Note: the PDK is modified. The flow below ran on IHP SG13G2 with a modified .lib file, in which the cells' delays, pin capacitances and power were randomly rescaled. The results are therefore not those of the original IHP SG13G2. The other PDK files (.lef, .gds, wire RC) are unchanged.

### src/rtl/pipe_pkg.sv
// Shared constants and helpers for the pipe_chain register chain.
//   STAGES_MAX    largest legal chain depth
//   FLUSH_CNT_W   width of the saturating flush counter
//   FLUSH_HIT_W   width needed to count flushed slots in one cycle
//   occ_width()   width of an occupancy count for a given depth
//   slot_op_e     per-slot register control (hold / load / clear)
package pipe_pkg;

    localparam int STAGES_MAX  = 16;
    localparam int FLUSH_CNT_W = 16;
    localparam int FLUSH_HIT_W = $clog2(STAGES_MAX + 1);

    function automatic int occ_width(input int stages);
        return $clog2(stages + 1);
    endfunction

    typedef enum logic [1:0] {
        SLOT_HOLD  = 2'd0,
        SLOT_LOAD  = 2'd1,
        SLOT_CLEAR = 2'd2
    } slot_op_e;

endpackage

### src/rtl/pipe_slot.sv
// One register slot of the chain: a valid bit plus payload.
// Ports:
//   clk, rst_n   clock and asynchronous active-low reset
//   op           hold, load (valid<=1, data<=load_data) or clear (valid<=0)
//   load_data    payload taken on a load
//   valid, data  registered slot contents
module pipe_slot
    import pipe_pkg::*;
#(
    parameter int DATA_W = 32
) (
    input  logic              clk,
    input  logic              rst_n,
    input  slot_op_e          op,
    input  logic [DATA_W-1:0] load_data,
    output logic              valid,
    output logic [DATA_W-1:0] data
);

    logic              valid_q, valid_d;
    logic [DATA_W-1:0] data_q, data_d;

    // A clear leaves the payload untouched; it is meaningless without valid.
    always_comb begin
        valid_d = valid_q;
        data_d  = data_q;
        case (op)
            SLOT_LOAD: begin
                valid_d = 1'b1;
                data_d  = load_data;
            end
            SLOT_CLEAR: valid_d = 1'b0;
            default: ;
        endcase
    end

    always_ff @(posedge clk or negedge rst_n) begin
        if (!rst_n) begin
            valid_q <= 1'b0;
            data_q  <= '0;
        end else begin
            valid_q <= valid_d;
            data_q  <= data_d;
        end
    end

    assign valid = valid_q;
    assign data  = data_q;

endmodule

### src/rtl/pipe_chain.sv
// Elastic chain of STAGES register slots with bubble collapse, per-slot
// flush, global stall, registered occupancy and a saturating flush counter.
// Ports:
//   clk, rst_n              clock and asynchronous active-low reset
//   in_valid/in_ready/in_data     producer handshake into slot 0
//   out_valid/out_ready/out_data  consumer handshake from slot STAGES-1
//   stall                   freezes every slot; flush_mask ignored
//   flush_mask              bit i drops the entry in slot i at this edge
//   occupancy               registered count of valid slots
//   flush_count             saturating count of entries dropped by flush
module pipe_chain
    import pipe_pkg::*;
#(
    parameter  int DATA_W = 32,
    parameter  int STAGES = 4,
    localparam int OCC_W  = occ_width(STAGES)
) (
    input  logic                   clk,
    input  logic                   rst_n,
    input  logic                   in_valid,
    output logic                   in_ready,
    input  logic [DATA_W-1:0]      in_data,
    output logic                   out_valid,
    input  logic                   out_ready,
    output logic [DATA_W-1:0]      out_data,
    input  logic                   stall,
    input  logic [STAGES-1:0]      flush_mask,
    output logic [OCC_W-1:0]       occupancy,
    output logic [FLUSH_CNT_W-1:0] flush_count
);

    logic [STAGES-1:0] slot_valid;
    logic [DATA_W-1:0] slot_data [STAGES];
    slot_op_e          slot_op   [STAGES];

    // free[i]: slot i can take a new entry this edge.
    // move[i]: slot i loads this edge (from slot i-1, or from the input for i=0).
    logic [STAGES-1:0] free;
    logic [STAGES-1:0] move;
    logic [STAGES-1:0] valid_next;
    logic              fire_out;

    logic [OCC_W-1:0]       occ_q, occ_d;
    logic [FLUSH_CNT_W-1:0] flush_count_q, flush_count_d;
    logic [FLUSH_HIT_W-1:0] flush_hits;
    logic [FLUSH_CNT_W:0]   flush_sum;

    // Freedom ripples from the output end back toward the input so that an
    // entry can advance into a slot that is being vacated on the same edge.
    always_comb begin
        free     = '0;
        move     = '0;
        out_valid = slot_valid[STAGES-1] & ~flush_mask[STAGES-1] & ~stall;
        fire_out  = out_valid & out_ready;
        free[STAGES-1] = ~slot_valid[STAGES-1] | flush_mask[STAGES-1] | fire_out;
        for (int i = STAGES - 1; i >= 1; i--) begin
            move[i]   = slot_valid[i-1] & ~flush_mask[i-1] & free[i] & ~stall;
            free[i-1] = ~slot_valid[i-1] | flush_mask[i-1] | move[i];
        end
        in_ready = free[0] & ~stall;
        move[0]  = in_valid & in_ready;
    end

    always_comb begin
        valid_next = slot_valid;
        for (int i = 0; i < STAGES; i++) begin
            slot_op[i] = SLOT_HOLD;
            if (move[i]) begin
                slot_op[i]    = SLOT_LOAD;
                valid_next[i] = 1'b1;
            end else if (!stall && slot_valid[i] && free[i]) begin
                slot_op[i]    = SLOT_CLEAR;
                valid_next[i] = 1'b0;
            end
        end
    end

    for (genvar i = 0; i < STAGES; i++) begin : g_slot
        logic [DATA_W-1:0] load_data;
        if (i == 0) begin : g_head
            assign load_data = in_data;
        end else begin : g_body
            assign load_data = slot_data[i-1];
        end

        pipe_slot #(.DATA_W(DATA_W)) u_slot (
            .clk       (clk),
            .rst_n     (rst_n),
            .op        (slot_op[i]),
            .load_data (load_data),
            .valid     (slot_valid[i]),
            .data      (slot_data[i])
        );
    end

    // Occupancy tracks the valid bits as they will be after this edge so the
    // registered count lines up with the slot registers.
    always_comb begin
        occ_d = '0;
        for (int i = 0; i < STAGES; i++) begin
            occ_d = occ_d + OCC_W'(valid_next[i]);
        end
    end

    always_comb begin
        flush_hits = '0;
        if (!stall) begin
            for (int i = 0; i < STAGES; i++) begin
                flush_hits = flush_hits + FLUSH_HIT_W'(slot_valid[i] & flush_mask[i]);
            end
        end
        flush_sum     = {1'b0, flush_count_q} + (FLUSH_CNT_W + 1)'(flush_hits);
        flush_count_d = flush_sum[FLUSH_CNT_W] ? {FLUSH_CNT_W{1'b1}}
                                               : flush_sum[FLUSH_CNT_W-1:0];
    end

    always_ff @(posedge clk or negedge rst_n) begin
        if (!rst_n) begin
            occ_q         <= '0;
            flush_count_q <= '0;
        end else begin
            occ_q         <= occ_d;
            flush_count_q <= flush_count_d;
        end
    end

    assign out_data    = slot_data[STAGES-1];
    assign occupancy   = occ_q;
    assign flush_count = flush_count_q;

endmodule
### config.mk
export PLATFORM = ihp-sg13g2
export DESIGN_NAME = pipe_chain
export DESIGN_NICKNAME = d
export VERILOG_FILES = /design/src/rtl/pipe_pkg.sv /design/src/rtl/pipe_slot.sv /design/src/rtl/pipe_chain.sv
export SDC_FILE = /design/constraint.sdc
export NUM_CORES = 1
export LEC_CHECK = 0
export BUFFER_PORTS_ARGS = -buffer_cell sg13g2_buf_4
export CORE_AREA = 17 17 189 192
export DETAILED_ROUTE_END_ITERATION = 6
export DIE_AREA = 0 0 206 209
export HOLD_SLACK_MARGIN = 0.15
export LIB_FILES = /design/modified/sg13g2_stdcell_typ_1p20V_25C.lib
export PLACE_DENSITY = 0.61
export RECOVER_POWER = 25
export SYNTH_ARGS = -nofsm -noshare
export SYNTH_HDL_FRONTEND = slang
export SYNTH_HIERARCHICAL = 1
export SYNTH_SLANG_ARGS = --single-unit
### constraint.sdc
create_clock -name clk -period 3.6 [get_ports clk]
set_clock_uncertainty 0.1 [all_clocks]
set_input_delay 0.72 -clock clk [delete_from_list [all_inputs] [get_ports clk]]
set_output_delay 0.72 -clock clk [all_outputs]
set_load 0.02 [all_outputs]
### ihp-sg13g2_excerpts/config.mk
# From ihp-sg13g2/config.mk (excerpt)
# A value set with ?= is a default, which the design's own settings replace.
export DONT_USE_CELLS += \
sg13g2_lgcp_1 \
sg13g2_sighold \
sg13g2_slgcp_1 \
sg13g2_dfrbp_2
export CORE_MARGIN ?= 17.5
export PLACE_DENSITY ?= 0.65
export MIN_ROUTING_LAYER    ?= Metal2
export MAX_ROUTING_LAYER    ?= Metal5
### ihp-sg13g2_excerpts/tech.lef
# From ihp-sg13g2/lef/sg13g2_tech.lef (excerpt)
LAYER Metal2
  TYPE ROUTING ;
  DIRECTION VERTICAL ;
  PITCH 0.48 ;
  WIDTH 0.20 ;
END Metal2
LAYER Metal3
  TYPE ROUTING ;
  DIRECTION HORIZONTAL ;
  PITCH 0.42 ;
  WIDTH 0.20 ;
END Metal3
LAYER Metal4
  TYPE ROUTING ;
  DIRECTION VERTICAL ;
  PITCH 0.48 ;
  WIDTH 0.20 ;
END Metal4
LAYER Metal5
  TYPE ROUTING ;
  DIRECTION HORIZONTAL ;
  PITCH 0.42 ;
  WIDTH 0.20 ;
END Metal5
# From ihp-sg13g2/lef/sg13g2_stdcell.lef (excerpt)
SITE CoreSite
  CLASS CORE ;
  SIZE 0.48 BY 3.78 ;
END CoreSite
### ihp-sg13g2_excerpts/setRC.tcl
# From ihp-sg13g2/setRC.tcl (excerpt)
# Resistance in kohm and capacitance in pF, per um of wire. Final timing uses extracted values instead.
set_layer_rc -layer Metal2 -resistance 2.53519E-03 -capacitance 1.69121E-04
set_layer_rc -layer Metal3 -resistance 1.54329E-03 -capacitance 1.82832E-04
set_layer_rc -layer Metal4 -resistance 6.31424E-04 -capacitance 1.66454E-04
set_layer_rc -layer Metal5 -resistance 6.84051E-04 -capacitance 8.57431E-05
set_wire_rc -signal -resistance 2.07259E-03 -capacitance 1.73072E-04
set_wire_rc -clock -resistance 2.48603E-03 -capacitance 1.44812E-04
### ihp-sg13g2_excerpts/modified/cells.lib
/* modified .lib (not the original values) */
/* Excerpt of the modified library that the flow read. Cells: for some kinds of gate, the type with
   the most instances after synthesis of run 1. Some cells of the worst setup path after synthesis
   of run 1 are included. Delay tables are given for some arcs of that path, cut to the rows and
   columns near its slews and loads. Where several tables fit an arc's edges, the slowest sets its
   delay; tables that set no delay on this path are left out. Further tables are examples, with
   their first few index points only. Everything else is left out. */
/* /design/modified/sg13g2_stdcell_typ_1p20V_25C.lib (modified) */
library (sg13g2_stdcell_typ_1p20V_25C) {
  delay_model : table_lookup;
  capacitive_load_unit (1,pf);
  leakage_power_unit : "1pW";
  time_unit : "1ns";
  voltage_unit : "1V";
  nom_voltage : 1.2;
  power_lut_template (POWER_7x7ds1) {
    variable_1 : input_transition_time;
    variable_2 : total_output_net_capacitance;
  }
  lu_table_template (TIMING_DELAY_7x7ds1) {
    variable_1 : input_net_transition;
    variable_2 : total_output_net_capacitance;
  }
  power_lut_template (passive_POWER_7x1ds1) {
    variable_1 : input_transition_time;
  }
  cell (sg13g2_a21oi_1) {
    area : 9.072;
    cell_leakage_power : 151.11;
    pin (Y) {
      direction : "output";
      function : "!((A1*A2)+B1)";
      timing () {
        related_pin : "A2";
        timing_sense : negative_unate;
        timing_type : combinational;
        cell_fall (TIMING_DELAY_7x7ds1) {
          index_1 ("0.0966, 0.174, 0.3294");
          index_2 ("0.001, 0.0234, 0.039");
          values ( \
            "0.083404, 0.20192, 0.276143", \
            "0.105174, 0.239111, 0.316321", \
            "0.135454, 0.300446, 0.386624" \
          );
        }
      }
    }
    pin (A1) {
      direction : "input";
      capacitance : 0.00277281;
    }
    pin (A2) {
      direction : "input";
      capacitance : 0.00280553;
    }
    pin (B1) {
      direction : "input";
      capacitance : 0.00264803;
    }
  }
  cell (sg13g2_and2_1) {
    area : 9.072;
    pin (X) {
      direction : "output";
      function : "(A*B)";
      timing () {
        related_pin : "A";
        timing_sense : positive_unate;
        timing_type : combinational;
        cell_fall (TIMING_DELAY_7x7ds1) {
          index_1 ("0.174, 0.3294, 0.6408");
          index_2 ("0.001, 0.0234");
          values ( \
            "0.154086, 0.235976", \
            "0.194829, 0.281806", \
            "0.248879, 0.346699" \
          );
        }
      }
    }
    pin (A) {
      direction : "input";
      capacitance : 0.00233916;
    }
    pin (B) {
      direction : "input";
      capacitance : 0.00233323;
    }
  }
  cell (sg13g2_and4_1) {
    area : 14.5152;
    cell_leakage_power : 297.742;
    pin (X) {
      direction : "output";
      function : "(A*B*C*D)";
    }
    pin (A) {
      direction : "input";
      capacitance : 0.00218019;
    }
    pin (B) {
      direction : "input";
      capacitance : 0.00229613;
    }
    pin (C) {
      direction : "input";
      capacitance : 0.00229189;
    }
    pin (D) {
      direction : "input";
      capacitance : 0.00229922;
    }
  }
  cell (sg13g2_buf_8) {
    area : 23.5872;
    cell_leakage_power : 1032.11;
    pin (X) {
      direction : "output";
      function : "A";
      timing () {
        related_pin : "A";
        timing_sense : positive_unate;
        timing_type : combinational;
        cell_rise (TIMING_DELAY_7x7ds1) {
          index_1 ("0.0966, 0.174, 0.3294");
          index_2 ("0.001, 0.1872");
          values ( \
            "0.0796267, 0.142541", \
            "0.100535, 0.165118", \
            "0.130767, 0.199144" \
          );
        }
      }
      internal_power () {
        related_pin : "A";
        rise_power (POWER_7x7ds1) {
          index_1 ("0.0186, 0.0966, 0.174");
          index_2 ("0.001, 0.1872, 0.312");
          values ( \
            "0.0225127, 0.0250874, 0.0252176", \
            "0.0220692, 0.0238508, 0.0244669", \
            "0.0223463, 0.0234779, 0.0236186" \
          );
        }
      }
    }
    pin (A) {
      direction : "input";
      capacitance : 0.00848012;
    }
  }
  cell (sg13g2_dfrbpq_1) {
    area : 48.9888;
    cell_leakage_power : 1036.35;
    pin (Q) {
      direction : "output";
      function : "IQ";
      timing () {
        related_pin : "CLK";
        timing_sense : non_unate;
        timing_type : rising_edge;
        cell_rise (TIMING_DELAY_7x7ds1) {
          index_1 ("0.0186, 0.0966");
          index_2 ("0.001, 0.0234, 0.039");
          values ( \
            "0.157875, 0.223772, 0.267521", \
            "0.195822, 0.262299, 0.306165" \
          );
        }
      }
    }
    pin (CLK) {
      direction : "input";
      capacitance : 0.00249271;
      internal_power () {
        rise_power (passive_POWER_7x1ds1) {
          index_1 ("0.0186, 0.0966, 0.174");
          values ( \
            "0.0109363, 0.0105539, 0.01058" \
          );
        }
      }
    }
    pin (D) {
      direction : "input";
      capacitance : 0.00127766;
    }
    pin (RESET_B) {
      direction : "input";
      capacitance : 0.00457799;
    }
    ff (IQ,IQN) {
      clear : "RESET_B'";
      clocked_on : "CLK";
      next_state : "D";
    }
  }
  cell (sg13g2_inv_1) {
    area : 5.4432;
    cell_leakage_power : 120.336;
    pin (Y) {
      direction : "output";
      function : "!(A)";
      timing () {
        related_pin : "A";
        timing_sense : negative_unate;
        timing_type : combinational;
        cell_rise (TIMING_DELAY_7x7ds1) {
          index_1 ("0.0186, 0.0966");
          index_2 ("0.001, 0.0234, 0.039");
          values ( \
            "0.0269398, 0.111215, 0.167859", \
            "0.0521818, 0.166866, 0.225768" \
          );
        }
      }
    }
    pin (A) {
      direction : "input";
      capacitance : 0.00278143;
    }
  }
  cell (sg13g2_mux2_1) {
    area : 18.144;
    cell_leakage_power : 270.973;
    pin (X) {
      direction : "output";
      function : "(!S*A0)+(S*A1)";
      timing () {
        related_pin : "S";
        timing_sense : negative_unate;
        timing_type : combinational;
        when : "(A0 * !A1)";
        cell_fall (TIMING_DELAY_7x7ds1) {
          index_1 ("0.0186, 0.0966, 0.174");
          index_2 ("0.001, 0.0234, 0.039");
          values ( \
            "0.135835, 0.20059, 0.235995", \
            "0.168552, 0.233237, 0.268761", \
            "0.189401, 0.25397, 0.28964" \
          );
        }
      }
      internal_power () {
        related_pin : "S";
        rise_power (POWER_7x7ds1) {
          index_1 ("0.0186, 0.0966, 0.174");
          index_2 ("0.001, 0.0234");
          values ( \
            "0.00717065, 0.00747132", \
            "0.00709849, 0.00738392", \
            "0.00707384, 0.00730334" \
          );
        }
      }
    }
    pin (A0) {
      direction : "input";
      capacitance : 0.00297519;
    }
    pin (A1) {
      direction : "input";
      capacitance : 0.00308653;
    }
    pin (S) {
      direction : "input";
      capacitance : 0.00540383;
    }
  }
  cell (sg13g2_nand2_1) {
    area : 7.2576;
    cell_leakage_power : 103.994;
    pin (Y) {
      direction : "output";
      function : "!(A*B)";
      timing () {
        related_pin : "A";
        timing_sense : negative_unate;
        timing_type : combinational;
        cell_rise (TIMING_DELAY_7x7ds1) {
          index_1 ("0.0186, 0.0966");
          index_2 ("0.001, 0.0234");
          values ( \
            "0.0204462, 0.0781743", \
            "0.039335, 0.116562" \
          );
        }
      }
    }
    pin (A) {
      direction : "input";
      capacitance : 0.00274163;
    }
    pin (B) {
      direction : "input";
      capacitance : 0.00282921;
    }
  }
  cell (sg13g2_nor2_1) {
    area : 7.2576;
    cell_leakage_power : 96.1913;
    pin (Y) {
      direction : "output";
      function : "!(A+B)";
    }
    pin (A) {
      direction : "input";
      capacitance : 0.00419614;
    }
    pin (B) {
      direction : "input";
      capacitance : 0.0040283;
    }
  }
  cell (sg13g2_nor3_2) {
    area : 16.3296;
    pin (Y) {
      direction : "output";
      function : "!(A+B+C)";
      timing () {
        related_pin : "B";
        timing_sense : negative_unate;
        timing_type : combinational;
        cell_rise (TIMING_DELAY_7x7ds1) {
          index_1 ("0.0186, 0.0966, 0.174");
          index_2 ("0.001, 0.0468, 0.078");
          values ( \
            "0.0918705, 0.382541, 0.577436", \
            "0.126726, 0.423853, 0.619518", \
            "0.147403, 0.461038, 0.657077" \
          );
        }
      }
    }
    pin (A) {
      direction : "input";
      capacitance : 0.00794837;
    }
    pin (B) {
      direction : "input";
      capacitance : 0.00793748;
    }
    pin (C) {
      direction : "input";
      capacitance : 0.00768915;
    }
  }
  cell (sg13g2_o21ai_1) {
    area : 9.072;
    cell_leakage_power : 264.678;
    pin (Y) {
      direction : "output";
      function : "!((A1+A2)*B1)";
      timing () {
        related_pin : "A1";
        timing_sense : negative_unate;
        timing_type : combinational;
        cell_rise (TIMING_DELAY_7x7ds1) {
          index_1 ("0.0186, 0.0966, 0.174");
          index_2 ("0.001, 0.0234");
          values ( \
            "0.0675099, 0.225863", \
            "0.0963018, 0.258592", \
            "0.115023, 0.286603" \
          );
        }
      }
    }
    pin (A1) {
      direction : "input";
      capacitance : 0.0034727;
    }
    pin (A2) {
      direction : "input";
      capacitance : 0.00344082;
    }
    pin (B1) {
      direction : "input";
      capacitance : 0.00330592;
    }
  }
  cell (sg13g2_or2_1) {
    area : 9.072;
    cell_leakage_power : 149.363;
    pin (X) {
      direction : "output";
      function : "(A+B)";
      timing () {
        related_pin : "A";
        timing_sense : positive_unate;
        timing_type : combinational;
        cell_fall (TIMING_DELAY_7x7ds1) {
          index_1 ("0.0186, 0.0966");
          index_2 ("0.001, 0.0234");
          values ( \
            "0.112201, 0.190425", \
            "0.147726, 0.226945" \
          );
        }
      }
    }
    pin (A) {
      direction : "input";
      capacitance : 0.002765;
    }
    pin (B) {
      direction : "input";
      capacitance : 0.00257277;
    }
  }
  cell (sg13g2_xnor2_1) {
    area : 14.5152;
    cell_leakage_power : 198.662;
    pin (Y) {
      direction : "output";
      function : "!(A^B)";
      timing () {
        related_pin : "A";
        timing_sense : non_unate;
        timing_type : combinational;
        cell_rise (TIMING_DELAY_7x7ds1) {
          index_1 ("0.0186, 0.0966, 0.174");
          index_2 ("0.001, 0.0234");
          values ( \
            "0.0522203, 0.178958", \
            "0.0786603, 0.20984", \
            "0.0950853, 0.236512" \
          );
        }
      }
    }
    pin (A) {
      direction : "input";
      capacitance : 0.00607153;
    }
    pin (B) {
      direction : "input";
      capacitance : 0.00549537;
    }
  }
}
# results with the modified .lib
-- Use of the excerpt's cells after synthesis of run 1
- instances and area (library cell ; number ; area (um^2)):
    dfrbpq_1 ; 151 ; 7397.3
    mux2_1 ; 125 ; 2268.0
    nand2_1 ; 18 ; 130.6
    a21oi_1 ; 13 ; 117.9
    nor2_1 ; 13 ; 94.3
    buf_8 ; 12 ; 283.0
    o21ai_1 ; 10 ; 90.7
    xnor2_1 ; 8 ; 116.1
    inv_1 ; 7 ; 38.1
    and4_1 ; 5 ; 72.6
    and2_1 ; 2 ; 18.1
    nor3_2 ; 1 ; 16.3
    or2_1 ; 1 ; 9.1
    other types (19) ; 78 ; 916.2
    total ; 444 ; 11568.5

-- Worst setup path after synthesis of run 1, arc by arc
Ideal clock, no wire load.
- path type: input -> register
- arrival at the input port: 0.7200 ns
- arc by arc (library cell ; arc ; transitions ; slew at the input (ns) ; output load (pF) ; arc delay (ns)):
    or2_1 ; A -> X ; fall -> fall ; 0.0000 ; 0.0187 ; 0.1654
    nor3_2 ; B -> Y ; fall -> rise ; 0.0883 ; 0.0146 ; 0.2111
    nor2_1 ; B -> Y ; rise -> fall ; 0.1966 ; 0.0065 ; 0.1171
    nor2_1 ; A -> Y ; fall -> rise ; 0.0839 ; 0.0070 ; 0.1400
    a21oi_1 ; A2 -> Y ; rise -> fall ; 0.1266 ; 0.0246 ; 0.2222
    and2_1 ; A -> X ; fall -> fall ; 0.2043 ; 0.0143 ; 0.2113
    nor2b_2 ; A -> Y ; fall -> rise ; 0.0804 ; 0.0368 ; 0.2307
    buf_8 ; A -> X ; rise -> rise ; 0.2421 ; 0.0545 ; 0.1328
    mux2_1 ; S -> X ; rise -> fall ; 0.0418 ; 0.0013 ; 0.1464
- arrival: 2.2970 ns
- required time: 3.3775 ns
- slack: 1.0805 ns

# results with the modified .lib
==> results of run 1 <==
-- area by class of cell --
| class | instances | share of cell area |
|---|---|---|
| flip-flops and latches | 151 | 0.5102 |
| multi-input cells | 269 | 0.2619 |
| repair buffers | 138 | 0.1159 |
| clock buffers | 58 | 0.1094 |
| inverters | 7 | 0.002628 |
-- registers in the layout, indices dropped and copies added, names as in the netlist --
signal,flops
occupancy,3
flush_count,16
g_slot.u_slot/data,128
g_slot.u_slot/valid,4
-- worst reg2reg max path, stage by stage (launching register included) --
cell      delay (ns)
dfrbpq_1        0.25
nand2b_1        0.17
nor3_2          0.24
nor2_1          0.13
nor2_1          0.16
a21oi_1         0.17
and2_1          0.21
nor2b_2         0.31
buf_1           0.25
mux2_1          0.20
-- power by group --
part / internal [mW] / switching (mW)
logic: 0.512 / 0.442
registers: 3.16 / 0.265
clock network: 0.830 / 0.537
-- how the worst min path moves through the flow --
| stage | endpoint | slack (ns) | cells past startpoint |
|---|---|---|---|
| after floorplan | g_slot[1].u_slot/data[0]$_DFFE_PN0P_ | 0.20 | 1 |
| after global placement | g_slot[1].u_slot/data[5]$_DFFE_PN0P_ | 0.21 | 1 |
| after detailed placement | g_slot[1].u_slot/data[14]$_DFFE_PN0P_ | 0.21 | 1 |
| after CTS | g_slot[1].u_slot/data[7]$_DFFE_PN0P_ | 0.19 | 1 |
| after global routing | g_slot[3].u_slot/data[31]$_DFFE_PN0P_ | 0.22 | 1 |
| final | g_slot[3].u_slot/data[31]$_DFFE_PN0P_ | 0.21 | 1 |
-- layout by cell type (no fill, tap or decap) --
cell type,Yosys,layout
dfrbpq_1,151,151
mux2_1,125,125
buf_4,2,93
buf_1,2,43
buf_8,12,33
nand2_1,18,18
buf_16,0,16
nor2_1,13,13
a21oi_1,13,13
buf_2,1,11
nand2b_1,10,10
o21ai_1,10,10
nor2b_1,9,9
nand4_1,8,8
xnor2_1,8,8
mux2_2,8,8
inv_1,7,7
and3_1,5,5
and4_1,5,5
nand3_1,5,5
a21o_1,5,5
nor3_1,4,4
nor2b_2,4,4
nor4_1,3,3
a22oi_1,3,3
a221oi_1,3,3
and2_1,2,2
nand3b_1,2,2
xor2_1,2,2
or2_1,1,1
nor3_2,1,1
nand2_2,1,1
and2_2,1,1
-- per-stage QoR --
step	hold WS [ns]	instance area [µm²]	total power, mW
CTS	0.1935	14510	5.812
detailed placement	0.2071	12920	4.419
global route	0.2201	14500	6.014
floorplan	0.1995	11570	4.025
finish	0.2116	14500	5.753
global placement	0.2086	12920	4.383
-- logic make-up after synthesis --
| group | after synthesis | synth area share |
|---|---|---|
| flops | 151 | 0.6394 |
| mux | 133 | 0.2099 |
| simple gates | 92 | 0.07575 |
| compound gates | 34 | 0.03010 |
| buf+inv | 24 | 0.03231 |
| xor+xnor | 10 | 0.01255 |
-- per-layer routing --
layer   global-route usage  routed length, µm
Metal2              0.1433               9874
Metal3             0.09864               8366
Metal5                   0                  0
Metal4           0.0006042                212
==> metrics.json, run 1 <==
{
  "worst_setup_path_start_kind": "primary input",
  "cp.arrival_ns": 1.79,
  "regToRegSetupSlack_ns": 1.28,
  "syn-mean-instance-area_um2": 26.06,
  "postCtsSetupBuffers": 0,
  "crit_path_end": "in_ready",
  "overall_track_demand_over_capacity_in_global_routing": 0.05961,
  "placed_cells": 565,
  "library_cell_with_the_largest_summed_area_after_synthesis": "dfrbpq_1",
  "leading_cell_types_by_total_area_after_synthesis": "dfrbpq_1, mux2_1, buf_8",
  "clkSlewWorstSetupHoldPaths_ns": 0.02,
  "ys_seq_area_frac": 0.6394,
  "post-synth-top-area-fraction": 0.6394,
  "num_rows": 45,
  "fin_cells": 623,
  "static-leakage-power_nw": 2187,
  "ctsHoldBuffers": 0,
  "antenna_cells_inserted": 0,
  "dieHeight_um": 209,
  "setup-tns-final_ns": 0,
  "ir_drop_v": 0.003956,
  "tightestPinTransition_ns": 0.5495,
  "core_area_um2": 29150,
  "io_pins": 94,
  "grt_setup_unrepaired": "no",
  "worstSetupEndpointType": "primary output",
  "worst-endpoint-required_ns": 2.78,
  "beginning_of_the_critical_path": "flush_mask[3]",
  "delay_of_the_slowest_cell_on_the_worst_path_ns": 0.25,
  "grt_pass1_vias": 4243,
  "clock_tree_from_tritoncts": "done",
  "drt-wirelength-per-cell_um": 29.62,
  "syn_to_final_growth_pct": 25.33,
  "clockRootBuffer": "buf_8",
  "htree_levels": 5,
  "drc_viols": 0,
  "ys_seq_elements": 151,
  "slew_headroom": 0.7809,
  "well_tap_count": 0,
  "largest_buffer_count_on_any_clock_path": 3,
  "hpwlAfterDp_um": 13700,
  "fanout_violations": 1,
  "grt_antenna_before_repair": 0,
  "hp-start": "g_slot[2].u_slot/data[31]$_DFFE_PN0P_",
  "post-route-util": 0.4974,
  "report.final.setup_viol": 0,
  "synth_warnings": 7,
  "yosysMostFrequentCell": "dfrbpq_1",
  "syn_area_um2": 11570,
  "grt_max_degree": 17,
  "drt-pass1-iter-count": 4,
  "cp_top_family": "simple AND/OR/NAND/NOR gates",
  "ys_types": 32,
  "fin_crit_ns": 2.613,
  "register_area_um2": 7397,
  "number_of_nets_in_the_layout": 657,
  "detail_route.iter0.violations": 177,
  "multiInputGateArea_um2": 3798,
  "synth_common_cells": "dfrbpq_1, mux2_1, nand2_1",
  "final_antenna_net_count": 0,
  "power_per_cell_area_nw_per_um2": 396.8,
  "timing.final.max_slew_violations": 0,
  "violations": "fanout limit",
  "numClockSinks": 151,
  "finalHoldViolations": 0,
  "period_share": 0.7259,
  "detail_route.wirelength_um": 18450,
  "grt.overflow.total": 0,
  "final.fill_count": 1541,
  "initial_utilization": 0.3969,
  "syn-instance-count": 444,
  "die_area_um2": 43050,
  "worstSetupPathDepth": 7,
  "avgViaCountPerCell": 6.117,
  "chipWidth_um": 206,
  "final_layout_size_suffix_gt1_frac": 0.2697,
  "synth_top_flop_cell": "dfrbpq_1",
  "outcome": "complete, but fails checks",
  "maxClockFrequency_mhz": 382.7,
  "gp_routability_congestion": 0.5102,
  "crit_path_cell_trace": "buf_4 > or2_1 > nor3_2 > nor2_1 > nor2_1 > a21oi_1 > buf_4",
  "global_route_wire_length_before_repair_um": 29050,
  "worst_r2r_path_depth": 9,
  "synth.net_count": 485,
  "finalWorstSetupSlack_ns": 0.9869,
  "post_cts_resized": 0,
  "maxCapViolCount": 0,
  "regToRegStartpoint": "g_slot[2].u_slot/valid$_DFFE_PN0P_",
  "total_clock_buffers_created_by_cts": 49,
  "crit-reg2reg-capture": "g_slot[0].u_slot/data[0]$_DFFE_PN0P_",
  "setup.worst_path.class": "primary input to primary output",
  "worst-path-max-fanout": 5,
  "hold_path.class": "register to register",
  "crit_path_top_delay_cell": "nor3_2",
  "clk_latency_ns": 0.30,
  "path_buf_inv": 2,
  "place_worst_setup_slack_ns": 0.6930,
  "port_buffers": 93,
  "num_vias": 3811
}
(Power assumes the default switching activity.)
==> run 2, diff against run 1 <==
- clock period: 3.6 -> 2.48 ns (I/O delays scaled with it)
# results with the modified .lib
==> run 2 against run 1 <==
Against the previous run: total power rose by 45%; critical path depth rose by 3; clock power grew 46%; via count grew 2.0%; combinational power rose by 47%; largest power group unchanged; first-iteration DRC count is 11% higher; the flow still finishes with violations (fanout limit).
==> metrics.json, run 2 (synthesis gave the netlist of run 1 again) <==
{
  "most-common-layout-cells": "dfrbpq_1, mux2_1, buf_4",
  "maxClockFrequency_mhz": 455.2,
  "initial_utilization": 0.3969,
  "post_cts_resized": 0,
  "drt-wirelength-per-cell_um": 29.45,
  "post-route-util": 0.5023,
  "maxCapViolCount": 0,
  "drt-pass1-iter-count": 4,
  "cpMostUsedCell": "nor2_1",
  "clk_latency_ns": 0.30,
  "power_per_cell_area_nw_per_um2": 571.6,
  "final_layout_size_suffix_gt1_frac": 0.2712,
  "gr-usage-metal3": 0.1017,
  "proportion_of_total_power_due_to_net_switching": 0.2173,
  "avgViaCountPerCell": 6.094,
  "final_antenna_net_count": 0,
  "power.sequential.fraction": 0.595,
  "postCtsSetupBuffers": 0,
  "post-route-cell-area_um2": 14640,
  "hold-worst-slack_ns": 0.2078,
  "report.final.setup_viol": 0,
  "worst_setup_path_start_kind": "register",
  "regToRegSetupSlack_ns": 0.28,
  "combPwrFrac": 0.167,
  "worst-endpoint-required_ns": 2.56,
  "worst-path-max-fanout": 8,
  "grt_setup_unrepaired": "no",
  "violations": "fanout limit",
  "grt.busiest_layer": "Metal2",
  "io_pins": 94,
  "static-leakage-power_nw": 2165,
  "fanout_violations": 1,
  "dieHeight_um": 209,
  "outcome": "complete, but fails checks",
  "htree_levels": 5,
  "port_buffers": 93,
  "cp.arrival_ns": 2.27,
  "finalPower_mw": 8.369,
  "internal_power_mw": 6.548,
  "fin_crit_ns": 2.197,
  "detail_route.wirelength_um": 18790,
  "path_buf_inv": 2,
  "hpwlAfterDp_um": 14110,
  "clock_tree_from_tritoncts": "done",
  "cp_top_family": "simple AND/OR/NAND/NOR gates",
  "drc_viols": 0,
  "total_clock_buffers_created_by_cts": 49,
  "delay_of_the_slowest_cell_on_the_worst_path_ns": 0.26,
  "antenna_cells_inserted": 0,
  "grt_pass1_vias": 4255,
  "final.fill_count": 1536,
  "worstSetupEndpointType": "register",
  "chipWidth_um": 206,
  "final_common_cell": "dfrbpq_1",
  "number_of_nets_in_the_layout": 672,
  "grt_antenna_before_repair": 0,
  "largest_buffer_count_on_any_clock_path": 3,
  "groute.layer.metal4.usage": 0,
  "grt_max_degree": 17,
  "overall_track_demand_over_capacity_in_global_routing": 0.06062,
  "finalHoldViolations": 0,
  "setup.worst_path.class": "register to register",
  "grt.overflow.total": 0,
  "syn_to_final_growth_pct": 26.57,
  "global_route_wire_length_before_repair_um": 30010,
  "detail_route.iter0.violations": 197,
  "num_rows": 45,
  "gp_routability_congestion": 0.5171,
  "well_tap_count": 0,
  "clock_power_share": 0.238,
  "hold_path.class": "register to register",
  "net-switching-power_mw": 1.819,
  "timing.final.max_slew_violations": 0,
  "ctsHoldBuffers": 0,
  "die_area_um2": 43050,
  "setup-tns-final_ns": 0,
  "tightestPinTransition_ns": 0.4073,
  "slew_headroom": 0.8376,
  "core_area_um2": 29150,
  "largest_register_ffs": 128,
  "ir_drop_v": 0.007229,
  "post_dp_cell_area_um2": 13060,
  "clockRootBuffer": "buf_8",
  "num_vias": 3888,
  "clkSlewWorstSetupHoldPaths_ns": 0.02,
  "crit_path_cell_trace": "nand2b_1 > nor3_2 > nor2_1 > nor2_1 > a21oi_1 > and2_1 > nor2b_2 > buf_8 > buf_1 > mux2_1",
  "max_flop_register": "g_slot.u_slot/data",
  "numClockSinks": 151,
  "crit_path_top_delay_cell": "dfrbpq_1",
  "period_share": 0.8858,
  "global_route.usage.metal2": 0.1446
}
[run 2: layout make-up]
class                      count  area (µm²)  area share
multi-input combinational    269        3798      0.2594
timing repair buffer         153        1823      0.1245
inverter                       7       38.10    0.002602
sequential                   151        7397      0.5052
clock buffer                  58        1586      0.1083
[run 2: routing by layer]
layer / up-vias / wire [µm]
Metal2: 1760 / 10010
Metal5: - / 0
Metal3: 32 / 8655
Metal4: 0 / 126
Metal1: 2096 / -
[run 2: metrics by stage]
step                      setup WS [ns]  std cells
after detailed placement       -0.01645        580
after floorplan                  0.1845        444
after CTS                        0.2923        638
final                            0.2833        638
after global routing            0.07037        638
after global placement          0.09887        580
[run 2: worst reg2reg max path: cells and delay by family, from the launching register on]
kind / cells / stage delay, ns
AND/OR/NAND/NOR: 6 / 1.09
flip-flops: 1 / 0.26
buffers and inverters: 2 / 0.25
multiplexers: 1 / 0.20
AO/OA/AOI/OAI: 1 / 0.17
[run 2: final timing paths]
path	depth (start not counted)	from	end
max in group asynchronous	4	rst_n	g_slot[3].u_slot/data[5]$_DFFE_PN0P_
min reg2reg	1	g_slot[1].u_slot/data[9]$_DFFE_PN0P_	g_slot[2].u_slot/data[9]$_DFFE_PN0P_
max reg2reg	10	g_slot[2].u_slot/valid$_DFFE_PN0P_	g_slot[0].u_slot/data[5]$_DFFE_PN0P_
min in group asynchronous	1	rst_n	g_slot[0].u_slot/data[20]$_DFFE_PN0P_
max	10	g_slot[2].u_slot/valid$_DFFE_PN0P_	g_slot[0].u_slot/data[5]$_DFFE_PN0P_
min	1	g_slot[1].u_slot/data[9]$_DFFE_PN0P_	g_slot[2].u_slot/data[9]$_DFFE_PN0P_
[run 2: power by group through the flow]
| stage | registers, mW | logic [mW] | clock network, mW |
|---|---|---|---|
| floorplan | 5.06 | 0.783 | 0 |
| global placement | 5.00 | 1.39 | 0 |
| detailed placement | 5.02 | 1.41 | 0 |
| CTS | 5.00 | 1.43 | 2.04 |
| global route | 5.08 | 1.54 | 2.15 |
| finish | 4.98 | 1.40 | 2.00 |
==> run 3, diff against run 2 <==
- ABC_AREA: not set -> 1
- CORE_AREA: 17 17 189 192 -> 17 17 202 205
- DIE_AREA: 0 0 206 209 -> 0 0 219 222
- PLACE_DENSITY: 0.61 -> 0.6
# results with the modified .lib
==> run 3 against run 2 <==
Against the previous run: the run still ends with fanout limit unresolved; sequential cell count stayed put; non-clock buffer count is 30 higher; first-iteration DRC count is 11% lower; global-route usage is 0.30 points higher; total power hardly changed; final cell count is 50% higher; largest power group unchanged.
==> metrics.json, run 3 <==
{
  "outcome": "complete, but fails checks",
  "worst_setup_path_start_kind": "register",
  "worstSetupEndpointType": "register",
  "period_share": 0.8659,
  "report.final.setup_viol": 0,
  "setup-tns-final_ns": 0,
  "ir_drop_v": 0.009934,
  "clockRootBuffer": "buf_8",
  "combPwrFrac": 0.193,
  "drt-wirelength-per-cell_um": 22.89,
  "synth_common_cells": "nand2_2, dfrbpq_1, nand3_1",
  "post_cts_resized": 0,
  "syn-instance-count": 758,
  "worst-endpoint-required_ns": 2.56,
  "detail_route.wirelength_um": 21910,
  "postCtsSetupBuffers": 0,
  "finalHoldViolations": 0,
  "proportion_of_total_power_due_to_net_switching": 0.2426,
  "violations": "fanout limit",
  "grt_antenna_before_repair": 0,
  "maxClockFrequency_mhz": 465.7,
  "num_vias": 5048,
  "most-common-layout-cells": "nand2_2, dfrbpq_1, nand3_1",
  "cp.arrival_ns": 2.23,
  "largest_buffer_count_on_any_clock_path": 3,
  "tightestPinTransition_ns": 0.2128,
  "max_flop_register": "g_slot.u_slot/data",
  "static-leakage-power_nw": 2564,
  "synth.net_count": 799,
  "register_area_um2": 7397,
  "drc_viols": 0,
  "synth_top_flop_cell": "dfrbpq_1",
  "slew_headroom": 0.9151,
  "antenna_cells_inserted": 0,
  "hold_path.class": "register to register",
  "post-synth-top-area-fraction": 0.5495,
  "drt-pass1-iter-count": 4,
  "dieHeight_um": 222,
  "hold-worst-slack_ns": 0.1721,
  "fanout_violations": 1,
  "number_of_nets_in_the_layout": 991,
  "grt_pass1_vias": 5666,
  "io_pins": 94,
  "avgViaCountPerCell": 5.275,
  "die_area_um2": 48620,
  "grt_setup_unrepaired": "no",
  "power.sequential.fraction": 0.569,
  "net-switching-power_mw": 2.029,
  "ys_seq_area_frac": 0.5495,
  "fin_crit_ns": 2.147,
  "leading_cell_types_by_total_area_after_synthesis": "dfrbpq_1, nand2_2, nand3_1",
  "detail_route.iter0.violations": 175,
  "hpwlAfterDp_um": 17340,
  "clock_tree_from_tritoncts": "done",
  "worst-path-max-fanout": 8,
  "total_clock_buffers_created_by_cts": 49,
  "yosysMostFrequentCell": "nand2_2",
  "internal_power_mw": 6.332,
  "placed_cells": 899,
  "syn_to_final_growth_pct": 22.04,
  "htree_levels": 5,
  "synth_compound_area_frac": 0.007008,
  "clkSlewWorstSetupHoldPaths_ns": 0.02,
  "num_rows": 49,
  "timing.final.max_slew_violations": 0,
  "power_per_cell_area_nw_per_um2": 509.1,
  "setup.worst_path.class": "register to register",
  "syn_area_um2": 13460,
  "yosys.area_share.simple": 0.3570,
  "ctsHoldBuffers": 0,
  "gp_routability_congestion": 0.4917,
  "synth_comb_area_leader": "simple AND/OR/NAND/NOR gates",
  "overall_track_demand_over_capacity_in_global_routing": 0.06359,
  "global_route_wire_length_before_repair_um": 35910,
  "final_common_cell": "nand2_2",
  "numClockSinks": 151,
  "clk_latency_ns": 0.30,
  "syn-mean-instance-area_um2": 17.76,
  "grt.overflow.total": 0,
  "initial_utilization": 0.3943,
  "maxCapViolCount": 0,
  "well_tap_count": 0,
  "synth_warnings": 7,
  "largest_register_ffs": 128,
  "final_layout_size_suffix_gt1_frac": 0.4493,
  "clock_power_share": 0.238,
  "fin_cells": 957,
  "ys_seq_elements": 151,
  "ys_types": 22,
  "port_buffers": 93,
  "final_antenna_net_count": 0,
  "synth.area.mux_share": 0,
  "core_area_um2": 34140,
  "final.fill_count": 1995,
  "multiInputGateArea_um2": 5118,
  "library_cell_with_the_largest_summed_area_after_synthesis": "dfrbpq_1",
  "synthXorXnorAreaFrac": 0.01617,
  "grt_max_degree": 17,
  "chipWidth_um": 219
}
==> run 3: critical path: stages, from the launching register on <==
cell and delay (ns):
dfrbpq_1 0.25, nand2_2 0.07, inv_2 0.05, nand2_2 0.05, nand2_1 0.04, nand2_2 0.04
nand3_1 0.06, nand4_1 0.17, o21ai_1 0.18, nand2_1 0.08, nand2_2 0.05, nand4_1 0.11
inv_1 0.07, nand4_1 0.17, nor2b_2 0.12, nand3_1 0.11, inv_2 0.08, nand2_2 0.09
buf_4 0.11, nand2_2 0.03
==> run 3: path summary, 6_finish.rpt <==
kind,from,to,slack (ns),cells past startpoint
setup / recovery,g_slot[0].u_slot/valid$_DFFE_PN0P_,flush_count[2]$_DFF_PN0_,0.33,19
hold / removal,g_slot[0].u_slot/data[18]$_DFFE_PN0P_,g_slot[0].u_slot/data[18]$_DFFE_PN0P_,0.17,2
setup reg to reg,g_slot[0].u_slot/valid$_DFFE_PN0P_,flush_count[2]$_DFF_PN0_,0.33,19
hold reg to reg,g_slot[0].u_slot/data[18]$_DFFE_PN0P_,g_slot[0].u_slot/data[18]$_DFFE_PN0P_,0.17,2
max in group asynchronous,rst_n,g_slot[3].u_slot/data[19]$_DFFE_PN0P_,1.35,4
min in group asynchronous,rst_n,occupancy[0]$_DFF_PN0_,0.49,2
==> run 3: cells by family after synthesis <==
family | count (synthesis)
buffers and inverters | 94
and+or+nand+nor | 488
xor gates and xnor gates | 15
DFF | 151
AOI/OAI and AO/OA | 10
==> run 3: power by group through the flow <==
stage,Clock (mW),Combinational [mW],Sequential [mW]
after floorplan,0,1.06,4.83
after global placement,0,1.63,4.77
after detailed placement,0,1.65,4.78
after CTS,2.03,1.65,4.77
after global routing,2.16,1.82,4.83
final,1.99,1.61,4.76
==> run 3: through the flow <==
| step | cell area [µm²] | power [mW] | setup slack (ns) | util |
|---|---|---|---|---|
| finish | 16430 | 8.363 | 0.3325 | 0.4812 |
| global route | 16430 | 8.809 | 0.04991 | 0.4812 |
| CTS | 16440 | 8.456 | 0.3160 | 0.4815 |
| detailed placement | 14850 | 6.431 | 0.02736 | 0.4351 |
| global placement | 14850 | 6.403 | 0.09072 | 0.4351 |
| floorplan | 13460 | 5.898 | 0.1865 | - |
==> run 3: metal layers <==
| metal | vias to the layer above | routed length (µm) | GRT usage |
|---|---|---|---|
| Metal4 | 0 | 175 | 0 |
| Metal1 | 2912 | - | - |
| Metal5 | - | 0 | 0 |
| Metal2 | 2111 | 12250 | 0.1595 |
| Metal3 | 25 | 9484 | 0.1015 |
==> run 3: final cells by class <==
type	instances	share of cell area
inverters	52	0.01911
flip-flops and latches	151	0.4502
repair buffers	183	0.1226
multi-input cells	513	0.3115
clock buffers	58	0.09652
